[config.mk]
export PLATFORM = ihp-sg13g2
export DESIGN_NAME = control_unit
export DESIGN_NICKNAME = d
export VERILOG_FILES = /design/src/rtl/cpu_ctrl_pkg.sv /design/src/rtl/control_decode.sv /design/src/rtl/control_unit.sv
export SDC_FILE = /design/constraint.sdc
export NUM_CORES = 1
export LEC_CHECK = 0
export BUFFER_PORTS_ARGS = -buffer_cell sg13g2_buf_4
export CAP_MARGIN = 20
export CELL_PAD_IN_SITES_DETAIL_PLACEMENT = 1
export CELL_PAD_IN_SITES_GLOBAL_PLACEMENT = 1
export CORE_MARGIN = 24
export CORE_UTILIZATION = 33
export DETAILED_ROUTE_END_ITERATION = 8
export PLACE_DENSITY = 0.8
export SYNTH_ARGS = -nofsm -noshare
export SYNTH_HDL_FRONTEND = slang
export SYNTH_SLANG_ARGS = --single-unit
[constraint.sdc]
create_clock -name clk -period 1 [get_ports clk]
set_input_delay 0 -clock clk [delete_from_list [all_inputs] [get_ports clk]]
set_output_delay 0 -clock clk [all_outputs]
set_load 0.05 [all_outputs]
[src/rtl/cpu_ctrl_pkg.sv]
// Shared definitions for the microcoded CPU control unit: control-word bit
// positions, ALU operation codes, instruction opcodes and FSM state codes.
package cpu_ctrl_pkg;

    // Control word widths
    localparam int LD_W = 9;
    localparam int TR_W = 6;

    // LoadSignal bit positions
    localparam int LD_R   = 0;
    localparam int LD_PC  = 1;
    localparam int LD_SP  = 2;
    localparam int LD_F   = 3;
    localparam int LD_T   = 4;
    localparam int LD_MAR = 5;
    localparam int LD_MDM = 6;
    localparam int LD_MDZ = 7;
    localparam int LD_IR  = 8;

    // TransferSignal bit positions (bus drivers, at most one active)
    localparam int TR_R   = 0;
    localparam int TR_PC  = 1;
    localparam int TR_SP  = 2;
    localparam int TR_MAR = 3;
    localparam int TR_MDR = 4;
    localparam int TR_L   = 5;

    // ALU operation codes
    localparam logic [2:0] ALU_ADD   = 3'b000;
    localparam logic [2:0] ALU_SUB   = 3'b001;
    localparam logic [2:0] ALU_AND   = 3'b010;
    localparam logic [2:0] ALU_OR    = 3'b011;
    localparam logic [2:0] ALU_XOR   = 3'b100;
    localparam logic [2:0] ALU_PASSX = 3'b101;
    localparam logic [2:0] ALU_INCX  = 3'b110;
    localparam logic [2:0] ALU_DECX  = 3'b111;

    // Opcodes in IR[14:12] when IR[15] = 0
    localparam logic [2:0] OPC_PUSH = 3'b000;
    localparam logic [2:0] OPC_POP  = 3'b001;
    localparam logic [2:0] OPC_ALU  = 3'b010;
    localparam logic [2:0] OPC_CALL = 3'b011;
    localparam logic [2:0] OPC_RET  = 3'b100;
    localparam logic [2:0] OPC_HALT = 3'b101;

    // FSM state encoding
    typedef logic [4:0] state_t;

    localparam state_t ST_F0   = 5'd0;   // fetch: PC -> MAR
    localparam state_t ST_F1   = 5'd1;   // fetch: read word, PC+1
    localparam state_t ST_DEC  = 5'd2;   // dispatch
    localparam state_t ST_P0   = 5'd3;   // PUSH: SP-1
    localparam state_t ST_P1   = 5'd4;   // PUSH: R -> MDR
    localparam state_t ST_P2   = 5'd5;   // PUSH: write
    localparam state_t ST_Q0   = 5'd6;   // POP: SP -> MAR
    localparam state_t ST_Q1   = 5'd7;   // POP: read
    localparam state_t ST_Q2   = 5'd8;   // POP: MDR -> R
    localparam state_t ST_Q3   = 5'd9;   // POP: SP+1
    localparam state_t ST_A0   = 5'd10;  // ALU: SP -> MAR
    localparam state_t ST_A1   = 5'd11;  // ALU: read first operand
    localparam state_t ST_A2   = 5'd12;  // ALU: MDR -> T
    localparam state_t ST_A3   = 5'd13;  // ALU: SP+1 -> SP, MAR
    localparam state_t ST_A4   = 5'd14;  // ALU: read second operand
    localparam state_t ST_A5   = 5'd15;  // ALU: compute, flags
    localparam state_t ST_A6   = 5'd16;  // ALU: write result
    localparam state_t ST_B0   = 5'd17;  // branch: PC -> T
    localparam state_t ST_B1   = 5'd18;  // branch: T + offset -> PC
    localparam state_t ST_C0   = 5'd19;  // CALL: SP-1
    localparam state_t ST_C1   = 5'd20;  // CALL: PC -> MDR
    localparam state_t ST_C2   = 5'd21;  // CALL: write return address
    localparam state_t ST_R0   = 5'd22;  // RET: SP -> MAR
    localparam state_t ST_R1   = 5'd23;  // RET: read return address
    localparam state_t ST_R2   = 5'd24;  // RET: MDR -> PC
    localparam state_t ST_R3   = 5'd25;  // RET: SP+1
    localparam state_t ST_HALT = 5'd26;  // stopped until reset

    // Decoded control word produced by the decoder each cycle
    typedef struct packed {
        logic [LD_W-1:0] load;
        logic [TR_W-1:0] xfer;
        logic [2:0]      alop;
        logic            mem_read;
        logic            mem_write;
        logic            halted;
    } ctrl_t;

    // ALU opcodes above XOR are undefined and execute as NOP
    function automatic logic alu_op_valid(input logic [2:0] op);
        return (op <= ALU_XOR);
    endfunction

endpackage

[src/rtl/control_decode.sv]
// Combinational control-word decoder: registered state (plus IR op field and
// memory Ready) -> load/transfer/ALU/memory strobes.
module control_decode
    import cpu_ctrl_pkg::*;
(
    input  logic [4:0] state,
    input  logic [2:0] alu_op,
    input  logic       ready,
    output ctrl_t      sig
);

    // Per-state control word; register loads in wait states only on Ready
    always_comb begin
        sig = '0;
        case (state)
            ST_F0: begin
                sig.xfer[TR_PC]  = 1'b1;
                sig.alop         = ALU_PASSX;
                sig.load[LD_MAR] = 1'b1;
            end
            ST_F1: begin
                sig.mem_read = 1'b1;
                if (ready) begin
                    sig.load[LD_IR] = 1'b1;
                    sig.xfer[TR_PC] = 1'b1;
                    sig.alop        = ALU_INCX;
                    sig.load[LD_PC] = 1'b1;
                end
            end
            ST_P0, ST_C0: begin
                sig.xfer[TR_SP]  = 1'b1;
                sig.alop         = ALU_DECX;
                sig.load[LD_SP]  = 1'b1;
                sig.load[LD_MAR] = 1'b1;
            end
            ST_P1: begin
                sig.xfer[TR_R]   = 1'b1;
                sig.alop         = ALU_PASSX;
                sig.load[LD_MDZ] = 1'b1;
            end
            ST_C1: begin
                sig.xfer[TR_PC]  = 1'b1;
                sig.alop         = ALU_PASSX;
                sig.load[LD_MDZ] = 1'b1;
            end
            ST_P2, ST_A6, ST_C2: begin
                sig.mem_write = 1'b1;
            end
            ST_Q0, ST_A0, ST_R0: begin
                sig.xfer[TR_SP]  = 1'b1;
                sig.alop         = ALU_PASSX;
                sig.load[LD_MAR] = 1'b1;
            end
            ST_Q1, ST_A1, ST_A4, ST_R1: begin
                sig.mem_read = 1'b1;
                if (ready) begin
                    sig.load[LD_MDM] = 1'b1;
                end
            end
            ST_Q2: begin
                sig.xfer[TR_MDR] = 1'b1;
                sig.alop         = ALU_PASSX;
                sig.load[LD_R]   = 1'b1;
            end
            ST_R2: begin
                sig.xfer[TR_MDR] = 1'b1;
                sig.alop         = ALU_PASSX;
                sig.load[LD_PC]  = 1'b1;
            end
            ST_Q3, ST_R3: begin
                sig.xfer[TR_SP] = 1'b1;
                sig.alop        = ALU_INCX;
                sig.load[LD_SP] = 1'b1;
            end
            ST_A2: begin
                sig.xfer[TR_MDR] = 1'b1;
                sig.load[LD_T]   = 1'b1;
            end
            ST_A3: begin
                sig.xfer[TR_SP]  = 1'b1;
                sig.alop         = ALU_INCX;
                sig.load[LD_SP]  = 1'b1;
                sig.load[LD_MAR] = 1'b1;
            end
            ST_A5: begin
                sig.xfer[TR_MDR] = 1'b1;
                sig.alop         = alu_op;
                sig.load[LD_MDZ] = 1'b1;
                sig.load[LD_F]   = 1'b1;
            end
            ST_B0: begin
                sig.xfer[TR_PC] = 1'b1;
                sig.load[LD_T]  = 1'b1;
            end
            ST_B1: begin
                sig.xfer[TR_L]  = 1'b1;
                sig.alop        = ALU_ADD;
                sig.load[LD_PC] = 1'b1;
            end
            ST_HALT: begin
                sig.halted = 1'b1;
            end
            default: begin
                // DEC and unused codes drive nothing
            end
        endcase
    end

endmodule

[src/rtl/control_unit.sv]
// CPU control unit: state register with next-state sequencing, a separate
// combinational decoder for the control word, and reset gating of outputs.
module control_unit
    import cpu_ctrl_pkg::*;
(
    input  logic            clk,
    input  logic            reset,
    input  logic [15:0]     Instruction,
    input  logic            Status,
    input  logic            Ready,
    output logic [LD_W-1:0] LoadSignal,
    output logic [TR_W-1:0] TransferSignal,
    output logic [2:0]      ALOP,
    output logic            MemRead,
    output logic            MemWrite,
    output logic            Halted
);

    state_t state_reg;
    state_t state_next;
    ctrl_t  dec_sig;

    // The branch offset field is consumed by the datapath, not here
    logic unused_ir_bits;
    assign unused_ir_bits = ^Instruction[11:3];

    // State register; reset forces fetch from any state, including waits
    always_ff @(posedge clk or posedge reset) begin
        if (reset) begin
            state_reg <= ST_F0;
        end else begin
            state_reg <= state_next;
        end
    end

    // Next-state sequencing; wait states advance only on Ready
    always_comb begin
        state_next = state_reg;
        case (state_reg)
            ST_F0:   state_next = ST_F1;
            ST_F1:   if (Ready) state_next = ST_DEC;
            ST_DEC: begin
                if (Instruction[15]) begin
                    state_next = Status ? ST_B0 : ST_F0;
                end else begin
                    case (Instruction[14:12])
                        OPC_PUSH: state_next = ST_P0;
                        OPC_POP:  state_next = ST_Q0;
                        OPC_ALU:  state_next = alu_op_valid(Instruction[2:0]) ? ST_A0 : ST_F0;
                        OPC_CALL: state_next = ST_C0;
                        OPC_RET:  state_next = ST_R0;
                        OPC_HALT: state_next = ST_HALT;
                        default:  state_next = ST_F0;
                    endcase
                end
            end
            ST_P0:   state_next = ST_P1;
            ST_P1:   state_next = ST_P2;
            ST_P2:   if (Ready) state_next = ST_F0;
            ST_Q0:   state_next = ST_Q1;
            ST_Q1:   if (Ready) state_next = ST_Q2;
            ST_Q2:   state_next = ST_Q3;
            ST_Q3:   state_next = ST_F0;
            ST_A0:   state_next = ST_A1;
            ST_A1:   if (Ready) state_next = ST_A2;
            ST_A2:   state_next = ST_A3;
            ST_A3:   state_next = ST_A4;
            ST_A4:   if (Ready) state_next = ST_A5;
            ST_A5:   state_next = ST_A6;
            ST_A6:   if (Ready) state_next = ST_F0;
            ST_B0:   state_next = ST_B1;
            ST_B1:   state_next = ST_F0;
            ST_C0:   state_next = ST_C1;
            ST_C1:   state_next = ST_C2;
            ST_C2:   if (Ready) state_next = ST_B0;
            ST_R0:   state_next = ST_R1;
            ST_R1:   if (Ready) state_next = ST_R2;
            ST_R2:   state_next = ST_R3;
            ST_R3:   state_next = ST_F0;
            ST_HALT: state_next = ST_HALT;
            default: state_next = ST_F0;
        endcase
    end

    control_decode u_decode (
        .state  (state_reg),
        .alu_op (Instruction[2:0]),
        .ready  (Ready),
        .sig    (dec_sig)
    );

    // Outputs are forced low for as long as reset is held
    for (genvar gi = 0; gi < LD_W; gi++) begin : g_load
        assign LoadSignal[gi] = dec_sig.load[gi] & ~reset;
    end

    for (genvar gi = 0; gi < TR_W; gi++) begin : g_xfer
        assign TransferSignal[gi] = dec_sig.xfer[gi] & ~reset;
    end

    for (genvar gi = 0; gi < 3; gi++) begin : g_alop
        assign ALOP[gi] = dec_sig.alop[gi] & ~reset;
    end

    assign MemRead  = dec_sig.mem_read  & ~reset;
    assign MemWrite = dec_sig.mem_write & ~reset;
    assign Halted   = dec_sig.halted    & ~reset;

endmodule
Word-level counts from Yosys, hierarchy flattened
Index checks and enable logic that the tools add are counted.

Register bits after elaboration: 5. Bits of input ports: 20. Output and inout port bits: 21.

$lt $le $gt $ge: 1. Equal/unequal tests: 38. Multiplexer cells: 32. Bitwise operators: 21. Reductions and logical operators: 18.

Operators by type and width (count): 5-bit one-hot mux with 23 select lines (1); 5-bit equality test (second input constant) (11); 5-bit 2-to-1 mux (9); 5-bit by 4-bit equality test with 1-bit output (second input constant) (8); 5-bit one-hot mux with 6 select lines (1); 1-bit bitwise AND (20); 5-bit by 3-bit equality test with 1-bit output (second input constant) (4); 1-bit 2-to-1 mux (16); 8-bit OR reduction (2); 3-bit one-hot mux with 5 select lines (1); 2-bit != test (second input constant) (6); 3-bit OR reduction (4); 5-bit by 2-bit equality test with 1-bit output (second input constant) (2); 5-bit OR reduction (2); 2-bit OR reduction (4); 4-bit OR reduction (2); 7-bit AND reduction (1); 7-bit OR reduction (1); 3-bit by 2-bit equality test with 1-bit output (second input constant) (2); 3-bit equality test (second input constant) (2); 5-bit by 1-bit equality test with 1-bit output (second input constant) (1); 5-bit logical NOT (1); 4-bit 2-to-1 mux (1); 1-bit one-hot mux with 2 select lines (2); 6 further kinds (6).

Logic depth before layout (Yosys ltp)
Gate-level depths: netlist of run 1.

Depth after elaboration: 5. Gate-level depth with buffers: 7.

By module
From an unflattened synthesis of run 1, not the netlist that was laid out.

Cells, all modules: 179. Area, all modules: 1993.8 sq um.

By module, submodules not included: control_unit (times used 1, cells each 99, area each 1280.8 sq um, seq. area each 244.9 sq um); control_decode (times used 1, cells each 80, area each 713.1 sq um, seq. area each 0.0 sq um).

Least setup slack after synthesis of run 1
No wires, ideal clock.

Kind: reg2out. Start point: reg state_reg[1]. End point: out ALOP[1]. Data arrival time: 1.406 ns. Data required time: 1.000 ns. Slack: -0.406 ns. Stages on the path, launching flop included: 7. Path buffers: 2. Cells stage by stage: dfrbpq_1 -> buf_1 -> buf_2 -> nor2_1 -> a22oi_1 -> nor3_1 -> nand2b_1.

Longest elaborated chain between the ends: 4.

Ends and longest elaborated chain: start, declared (RTL line control_unit.sv:19) `state_t state_reg;`; start signal, assigned (RTL line control_unit.sv:32) `state_reg <= state_next;`; 5-bit by 3-bit equality test with 1-bit output (tied with other cells) (RTL line control_decode.sv:15) `case (state)`; 8-bit OR reduction (no line) (tied with other cells); 3-bit one-hot mux with 5 select lines (*) (RTL line control_decode.sv:15); 1-bit bitwise AND (*) (RTL line control_unit.sv:102) `assign ALOP[gi] = dec_sig.alop[gi] & ~reset;`; end, declared (RTL line control_unit.sv:13) `output logic [2:0] ALOP,`.

Every way passes the cells marked *; elsewhere a longest branch is shown, timed or not.

Final worst setup path of run 1
Start point: reg state_reg[0]. End point: reg state_reg[0].

Longest elaborated chain between the ends: 4.

Ends and longest elaborated chain: 5-bit by 3-bit equality test with 1-bit output / 5-bit equality test (equally long branches) (RTL line control_unit.sv:39) `case (state_reg)`; 2-bit OR reduction (no line); 2-bit by 1-bit != test with 1-bit output (no line); 7-bit AND reduction (no line).

Parallel ways exist; a longest one is shown, timed or not. A chain may end at the register's enable or synchronous reset.

==> flow_summary.toml, run 1 <==
[global_routing]
grt_use_total = 0.0926
antenna_found_initial = 0
metal3_usage = 0.126
grt_max_degree = 9
grt_pass1_vias = 1883
use_metal4 = 0.00938
metal2_usage = 0.252
grt_remaining_overflow = 0
grt_pass1_wl_um = 14700
grt_busiest_layer = "Metal2"

[floorplan]
core_area_um2 = 5000
die_h_um = 122
nWellTaps = 0
num_rows = 18
start_util = 0.360
dieArea_um2 = 14800
die_w_um = 122
io_pins = 41

[synth]
ys_seq_area_frac = 0.136
yosys_register_bits = 5
netlist_area_um2 = 1800
synthDistinctLibCells = 31
avgSynthCellArea_um2 = 10.8
syn_inst = 167
synth_nets = 187
yosysWarnings = 1

[sta]
max_slew_margin = 0.900
holdWs_ns = 0.182
setup_tns_ns = -4.40
rsz0062_at_grt = "yes"
hold_viol = 0
fmax_mhz = 800
tightest_slew_ns = 0.251
fin_crit_ns = 1.25
finalMaxSlewViolations = 0
setup_viol = 25
layout_setup_ws_ns = -0.249
fin_worst_skew_ns = 0.00321
drv_fanout = 0
post-route-period-util = 1.25

[setup_path]
critPathMaxFanout = 5
crit_type = "flip-flop to flip-flop"
critPathRequiredTime_ns = 1.04
cp-end-kind = "flip-flop"
reg2reg_setup_slack_ns = -0.25
start_kind = "flip-flop"
rr_worst_depth = 6
cp.arrival_ns = 1.28

[power]
powerDensity_nw_per_um2 = 1440
power_mw = 5.53
p_leak_nw = 85.5
ir_drop_v = 0.0151

[finish]
fin_util = 0.767
largest_reg_flops = 5
most-common-layout-cells = "buf_1 (46), buf_8 (45), buf_2 (20), o21ai_1 (15), buf_4 (15)"
mostFrequentLayoutCell = "buf_1"
final_area_um2 = 3830
layout.nets = 303
syn2layout_area_growth_pct = 113
stdcell_count = 282
drive_gt1_frac = 0.500
fill_cells = 321
antennaDiodeCount = 0

[place]
place.gp.congestion = 0.516
port_buffers = 30
dp.cells = 246
hpwl_um = 5780
placed_area_um2 = 2660
preCtsSetupSlack_ns = -0.161

[clock_tree]
h-tree-depth = 1
hold_buffers = 0
clockBufferDepth = 2
clock_latency_ns = 0.16
clockRootBuffer = "buf_4"
cts_buffers = 3
cts_tree = "built"
cts_sinks = 5
clk_pin_slew_ns = 0.03

[min_path]
hp-class = "input port to flip-flop"
whs_path_depth = 3

[outcome]
violations = "negative setup slack"
status = "finished, violations left"

[detailed_routing]
vias_per_cell = 7.33
postRouteAntennaNets = 0
dr.pass1.iters = 5
wl_per_cell_um = 41.5
drt_iter0_markers = 247
drc = 0
wl_um = 11700
wl_metal4_um = 1670
wl_metal3_um = 4540
metal2_length_um = 5350
route.vias.total = 2068

[job]
drv_cap = 0
-- per-layer routing --
metal	up-vias	share of wire
Metal1	817	-
Metal5	-	0.012
Metal3	229	0.39
Metal2	997	0.46
Metal4	25	0.14
-- final cells by class --
cell class                 instances  area (µm²)  area share
tie                                1        7.26     0.00189
sequential                         5         254      0.0663
clock buffer                       3        43.5      0.0114
inverter                           8        78.0      0.0204
clock inverter                     1        5.44     0.00142
multi-input combinational        139        1600       0.418
timing repair buffer             125        1840       0.481
-- where the power goes --
group          total, mW  internal [mW]  switching, mW
sequential         0.545          0.423          0.122
combinational       4.81           2.38           2.44
clock              0.174          0.112         0.0620
-- worst max-delay path: stages (launching register included) --
cell and delay [ns]:
dfrbpq_2 0.21, buf_2 0.09, xor2_1 0.17, nand4_1 0.15
nor2b_2 0.13, a21oi_2 0.17, mux2_1 0.21
-- synthesized netlist by cell type (all sizes together) --
library cell   n  area share
and2           4       0.020
or3            1      0.0071
nand2         11       0.044
nor3           9       0.045
xor2           2       0.016
nor4           5       0.030
or2            6       0.030
a22oi         11       0.066
a21o           1      0.0071
buf           14       0.076
o21ai         15       0.076
dfrbpq         5        0.14
nand3b         2       0.014
or4            1      0.0081
nand3          7       0.035
inv            8       0.024
xnor2          2       0.016
nand4          3       0.018
nand2b        10       0.053
a21oi         15       0.079
and3           3       0.021
and4           1      0.0081
mux2           5       0.050
nor2          14       0.056
tielo          1      0.0040
nor2b         11       0.057
-- kinds of logic after synthesis --
kind of cell | after synthesis | share of synthesized area
and+or+nand+nor | 88 | 0.450
AOI/OAI and AO/OA | 42 | 0.228
muxes | 5 | 0.0504
buffers and inverters | 22 | 0.0998
DFF | 5 | 0.136
xor gates and xnor gates | 4 | 0.0323
other | 1 | 0.00403
-- timing repair --
| action | CTS | global route |
|---|---|---|
| setup endpoints to repair | 25 | 25 |
| gates cloned | 0 | 0 |
| pin swaps | 27 | 31 |
| resized for setup | 84 | 62 |
| setup buffers | 17 | 19 |
-- path summary, 6_finish.rpt --
path | startpoint | to
min in group asynchronous | reset | state_reg[4]
max in group asynchronous | reset | state_reg[2]
worst max register to register | state_reg[0] | state_reg[0]
worst max-delay path | state_reg[0] | state_reg[0]
worst min register to register | state_reg[2] | state_reg[2]
worst min-delay path | Ready | state_reg[3]
No activity file was read; power rests on OpenSTA's default activity.
==> run 2: changes to the inputs <==
--- a/config.mk
+++ b/config.mk
@@ -12,7 +12,7 @@
 export CORE_MARGIN = 24
 export CORE_UTILIZATION = 33
 export DETAILED_ROUTE_END_ITERATION = 8
-export PLACE_DENSITY = 0.8
+export PLACE_DENSITY_LB_ADDON = 0.15
 export SYNTH_ARGS = -nofsm -noshare
 export SYNTH_HDL_FRONTEND = slang
 export SYNTH_SLANG_ARGS = --single-unit
==> run 2 against run 1 <==
Net effect: the flow still finishes with violations (negative setup slack); wire length is 10% lower; worst hold slack lost 0.0069 ns; clock power rose by 6%; global-route usage down 1.5 points; highest routed layer is now Metal4.
==> flow_summary.toml, run 2 (same netlist as run 1, synthesis figures left out) <==
[detailed_routing]
postRouteAntennaNets = 0
wl_um = 10500
drc = 0
drt_iter0_markers = 143
dr.pass1.iters = 4
route.vias.total = 1943
wl_per_cell_um = 36.5
vias_per_cell = 6.75

[setup_path]
start_kind = "flip-flop"
cp.arrival_ns = 1.29
critPathMaxFanout = 8
cp-end-kind = "flip-flop"
crit_type = "flip-flop to flip-flop"
critPathRequiredTime_ns = 1.04

[global_routing]
grt_max_degree = 9
grt_pass1_wl_um = 12500
grt_remaining_overflow = 0
antenna_found_initial = 0
grt_pass1_vias = 1690
grt_use_total = 0.0774

[floorplan]
start_util = 0.360
dieArea_um2 = 14800
die_w_um = 122
die_h_um = 122
num_rows = 18
core_area_um2 = 5000
io_pins = 41
nWellTaps = 0

[power]
p_leak_nw = 85.8
ir_drop_v = 0.0190
powerDensity_nw_per_um2 = 1410
power_mw = 5.31

[clock_tree]
h-tree-depth = 1
cts_tree = "built"
cts_sinks = 5
cts_buffers = 3
hold_buffers = 0
clk_pin_slew_ns = 0.03
clockRootBuffer = "buf_4"
clockBufferDepth = 2
clock_latency_ns = 0.16

[finish]
fin_util = 0.754
most-common-layout-cells = "buf_1 (59), buf_8 (35), buf_2 (20), buf_4 (16), o21ai_1 (15)"
layout.nets = 309
largest_reg_flops = 5
mostFrequentLayoutCell = "buf_1"
antennaDiodeCount = 0
syn2layout_area_growth_pct = 109
drive_gt1_frac = 0.444

[sta]
finalMaxSlewViolations = 0
max_slew_margin = 0.916
hold_viol = 0
drv_fanout = 0
fin_crit_ns = 1.25
post-route-period-util = 1.25
fmax_mhz = 802
layout_setup_ws_ns = -0.247
setup_viol = 25
rsz0062_at_grt = "yes"
fin_worst_skew_ns = 0.00131
tightest_slew_ns = 0.210
holdWs_ns = 0.175

[min_path]
hp-class = "input port to flip-flop"

[place]
hpwl_um = 5540
place.gp.congestion = 0.484
port_buffers = 30

[outcome]
status = "finished, violations left"
violations = "negative setup slack"

[job]
drv_cap = 0
-- run 2: cell count changes in the layout (fill, tap and decap cells not counted), moves of 2 or more --
cell and delta:
buf_1 +13, buf_16 +2, buf_8 -10, nand2b_1 +2
nand2b_2 -2
-- run 2: critical path: stages (launching register included) --
cell and delay, ns:
dfrbpq_2 0.20, buf_8 0.09, buf_16 0.08, buf_2 0.08, buf_1 0.08, buf_1 0.08
nand2b_1 0.07, o21ai_1 0.13, a22oi_1 0.10, o21ai_1 0.08, mux2_1 0.14
-- run 2: per-stage QoR --
step,setup slack [ns],area (µm²),TNS [ns],instances
floorplan,-0.203,1860,-0.906,167
global placement,-0.0620,2650,-0.360,242
detailed placement,-0.0859,2650,-0.910,242
CTS,-0.136,3150,-1.60,264
global route,-0.306,3770,-5.11,288
finish,-0.247,3770,-3.68,288
-- run 2: where the power goes --
| group | internal (mW) | switching, mW |
|---|---|---|
| clock network | 0.113 | 0.0711 |
| registers | 0.422 | 0.0850 |
| logic | 2.27 | 2.34 |
| total | 2.81 | 2.50 |
-- run 2: final timing paths --
kind	startpoint	endpoint	slack [ns]	depth (start not counted)
min in group asynchronous	reset	state_reg[1]	0.43	3
hold reg to reg	state_reg[3]	state_reg[3]	0.44	2
setup / recovery	state_reg[3]	state_reg[3]	-0.25	10
max in group asynchronous	reset	state_reg[3]	0.55	3
setup reg to reg	state_reg[3]	state_reg[3]	-0.25	10
hold / removal	Ready	state_reg[1]	0.18	3
-- run 2: final cells by class --
class                   count  area (µm²)
clock buffers               3        43.5
clock inverters             1        5.44
fillers                   332        1230
inverters                   8        72.6
multi-input cells         139        1580
flip-flops and latches      5         254
tie cells                   1        7.26
repair buffers            131        1810
-- run 2: routing by layer --
layer	up-vias	GRT usage	wire length (µm)
Metal1	832	-	-
Metal4	0	0.000323	1310
Metal2	945	0.215	5220
Metal5	-	0	0
Metal3	166	0.107	3990
-- run 2: what timing repair did --
action | in CTS | in global routing
setup buffers | 20 | 26
pin swaps | 20 | 31
gates resized for setup | 59 | 62
hold endpoints to repair | 0 | 0
endpoints found under the setup margin | 25 | 25
==> run 3: changes to the inputs <==
--- a/config.mk
+++ b/config.mk
@@ -13,6 +13,8 @@
 export CORE_UTILIZATION = 33
 export DETAILED_ROUTE_END_ITERATION = 8
 export PLACE_DENSITY_LB_ADDON = 0.15
+export SKIP_LAST_GASP = 1
 export SYNTH_ARGS = -nofsm -noshare
 export SYNTH_HDL_FRONTEND = slang
 export SYNTH_SLANG_ARGS = --single-unit
+export TNS_END_PERCENT = 10
==> run 3 against run 2 <==
Net effect: the run still ends with negative setup slack unresolved; clock power fell by 8%; non-clock buffer count shrank 30; clock-buffer cell count is the same; register-to-register slack better by 0.097 ns.
==> flow_summary.toml, run 3 (same netlist as run 1, synthesis figures left out) <==
[global_routing]
grt_use_total = 0.0623
grt_pass1_vias = 1569
use_metal4 = 0.00356
grt_max_degree = 9
grt_busiest_layer = "Metal2"
antenna_found_initial = 0
grt_pass1_wl_um = 10300
metal3_usage = 0.0898
metal2_usage = 0.165
grt_remaining_overflow = 0

[floorplan]
dieArea_um2 = 14800
nWellTaps = 0
io_pins = 41
core_area_um2 = 5000
die_w_um = 122
die_h_um = 122
start_util = 0.360
num_rows = 18

[place]
port_buffers = 30
dp.cells = 246
placed_area_um2 = 2640
place.gp.congestion = 0.481
hpwl_um = 5420
preCtsSetupSlack_ns = -0.131

[setup_path]
rr_startpoint = "state_reg[3]"
critPathMaxFanout = 8
crit_type = "flip-flop to primary output"
start_kind = "flip-flop"
critPathRequiredTime_ns = 1.00
reg2reg_setup_slack_ns = -0.15
cp.arrival_ns = 1.19
cp-end-kind = "primary output"
r2r_end = "state_reg[4]"
rr_worst_depth = 7

[min_path]
whs_path_depth = 3
hp-class = "input port to flip-flop"
hold_end = "state_reg[3]"
hold_path_startpoint = "Ready"

[clock_tree]
cts_tree = "built"
clock_latency_ns = 0.16
clockRootBuffer = "buf_4"
clk_pin_slew_ns = 0.03
h-tree-depth = 1
cts_buffers = 3
cts_sinks = 5
hold_buffers = 0
clockBufferDepth = 2

[detailed_routing]
wl_per_cell_um = 28.5
route.vias.total = 1594
postRouteAntennaNets = 0
wl_metal4_um = 547
wl_um = 7350
metal2_length_um = 3900
drc = 0
wl_metal3_um = 2900
dr.pass1.iters = 4
vias_per_cell = 6.18
drt_iter0_markers = 112

[finish]
fill_cells = 397
fin_util = 0.602
stdcell_count = 258
multiInputGateArea_um2 = 1450
seq_area_um2 = 254
most-common-layout-cells = "buf_1 (49), buf_4 (26), buf_8 (17), o21ai_1 (15)"
antennaDiodeCount = 0
final_area_um2 = 3010
syn2layout_area_growth_pct = 67.1
mostFrequentLayoutCell = "buf_1"
largest_reg_flops = 5
drive_gt1_frac = 0.318
layout.nets = 279

[outcome]
status = "finished, violations left"
violations = "negative setup slack"

[sta]
fmax_mhz = 842
layout_setup_ws_ns = -0.188
holdWs_ns = 0.153
finalMaxSlewViolations = 0
fin_crit_ns = 1.19
tightest_slew_ns = 0.214
hold_viol = 0
setup_viol = 25
setup_tns_ns = -2.93
fin_worst_skew_ns = 0.00297
rsz0062_at_grt = "yes"
max_slew_margin = 0.915
drv_fanout = 0
post-route-period-util = 1.19

[power]
swShare = 0.479
powerDensity_nw_per_um2 = 1330
clkPwrFrac = 0.042
p_leak_nw = 115
power_mw = 4.02
power_frac_seq = 0.135
power_frac_comb = 0.823
p_int_mw = 2.09
p_sw_mw = 1.92
ir_drop_v = 0.0127

[job]
drv_cap = 0
==> run 3: how the worst max path moves through the flow <==
stage                 startpoint            end  slack, ns
global route        state_reg[0]        ALOP[2]      -0.22
detailed placement  state_reg[0]   state_reg[2]      -0.13
finish              state_reg[0]        ALOP[2]      -0.19
global placement    state_reg[0]   state_reg[3]      -0.07
CTS                 state_reg[0]        ALOP[2]       -0.1
floorplan           state_reg[1]  LoadSignal[0]      -0.24
==> run 3: per-layer routing <==
metal | vias to the layer above | share of wire
Metal1 | 766 | -
Metal2 | 746 | 0.53
Metal4 | 0 | 0.074
Metal3 | 82 | 0.39
Metal5 | - | 0
==> run 3: area by class of cell <==
cell class	instances	share of cell area
Multi-Input combinational cell	139	0.483
Tie cell	1	0.00241
Clock inverter	1	0.00181
Sequential cell	5	0.0844
Clock buffer	3	0.0145
Inverter	8	0.0151
Timing Repair Buffer	101	0.399
==> run 3: power by group through the flow <==
stage / Combinational, mW / Clock [mW] / Sequential [mW]
after floorplan: 1.68 / 0 / 0.449
after global placement: 2.60 / 0 / 0.490
after detailed placement: 2.68 / 0 / 0.494
after CTS: 3.04 / 0.171 / 0.522
after global routing: 3.54 / 0.184 / 0.551
final: 3.30 / 0.170 / 0.542
==> run 3: critical path, stage by stage (launching register included) <==
cell and delay, ns:
dfrbpq_2 0.23, buf_8 0.10, buf_8 0.08, nor2_2 0.12
a21oi_1 0.10, a22oi_1 0.12, a21oi_1 0.07, a21oi_2 0.09
buf_8 0.11
==> run 3: repair_timing <==
action,CTS,global route
gates resized for setup,36,15
setup endpoints to repair,25,25
setup buffers,4,4
gates cloned,0,0
pin swaps,11,11
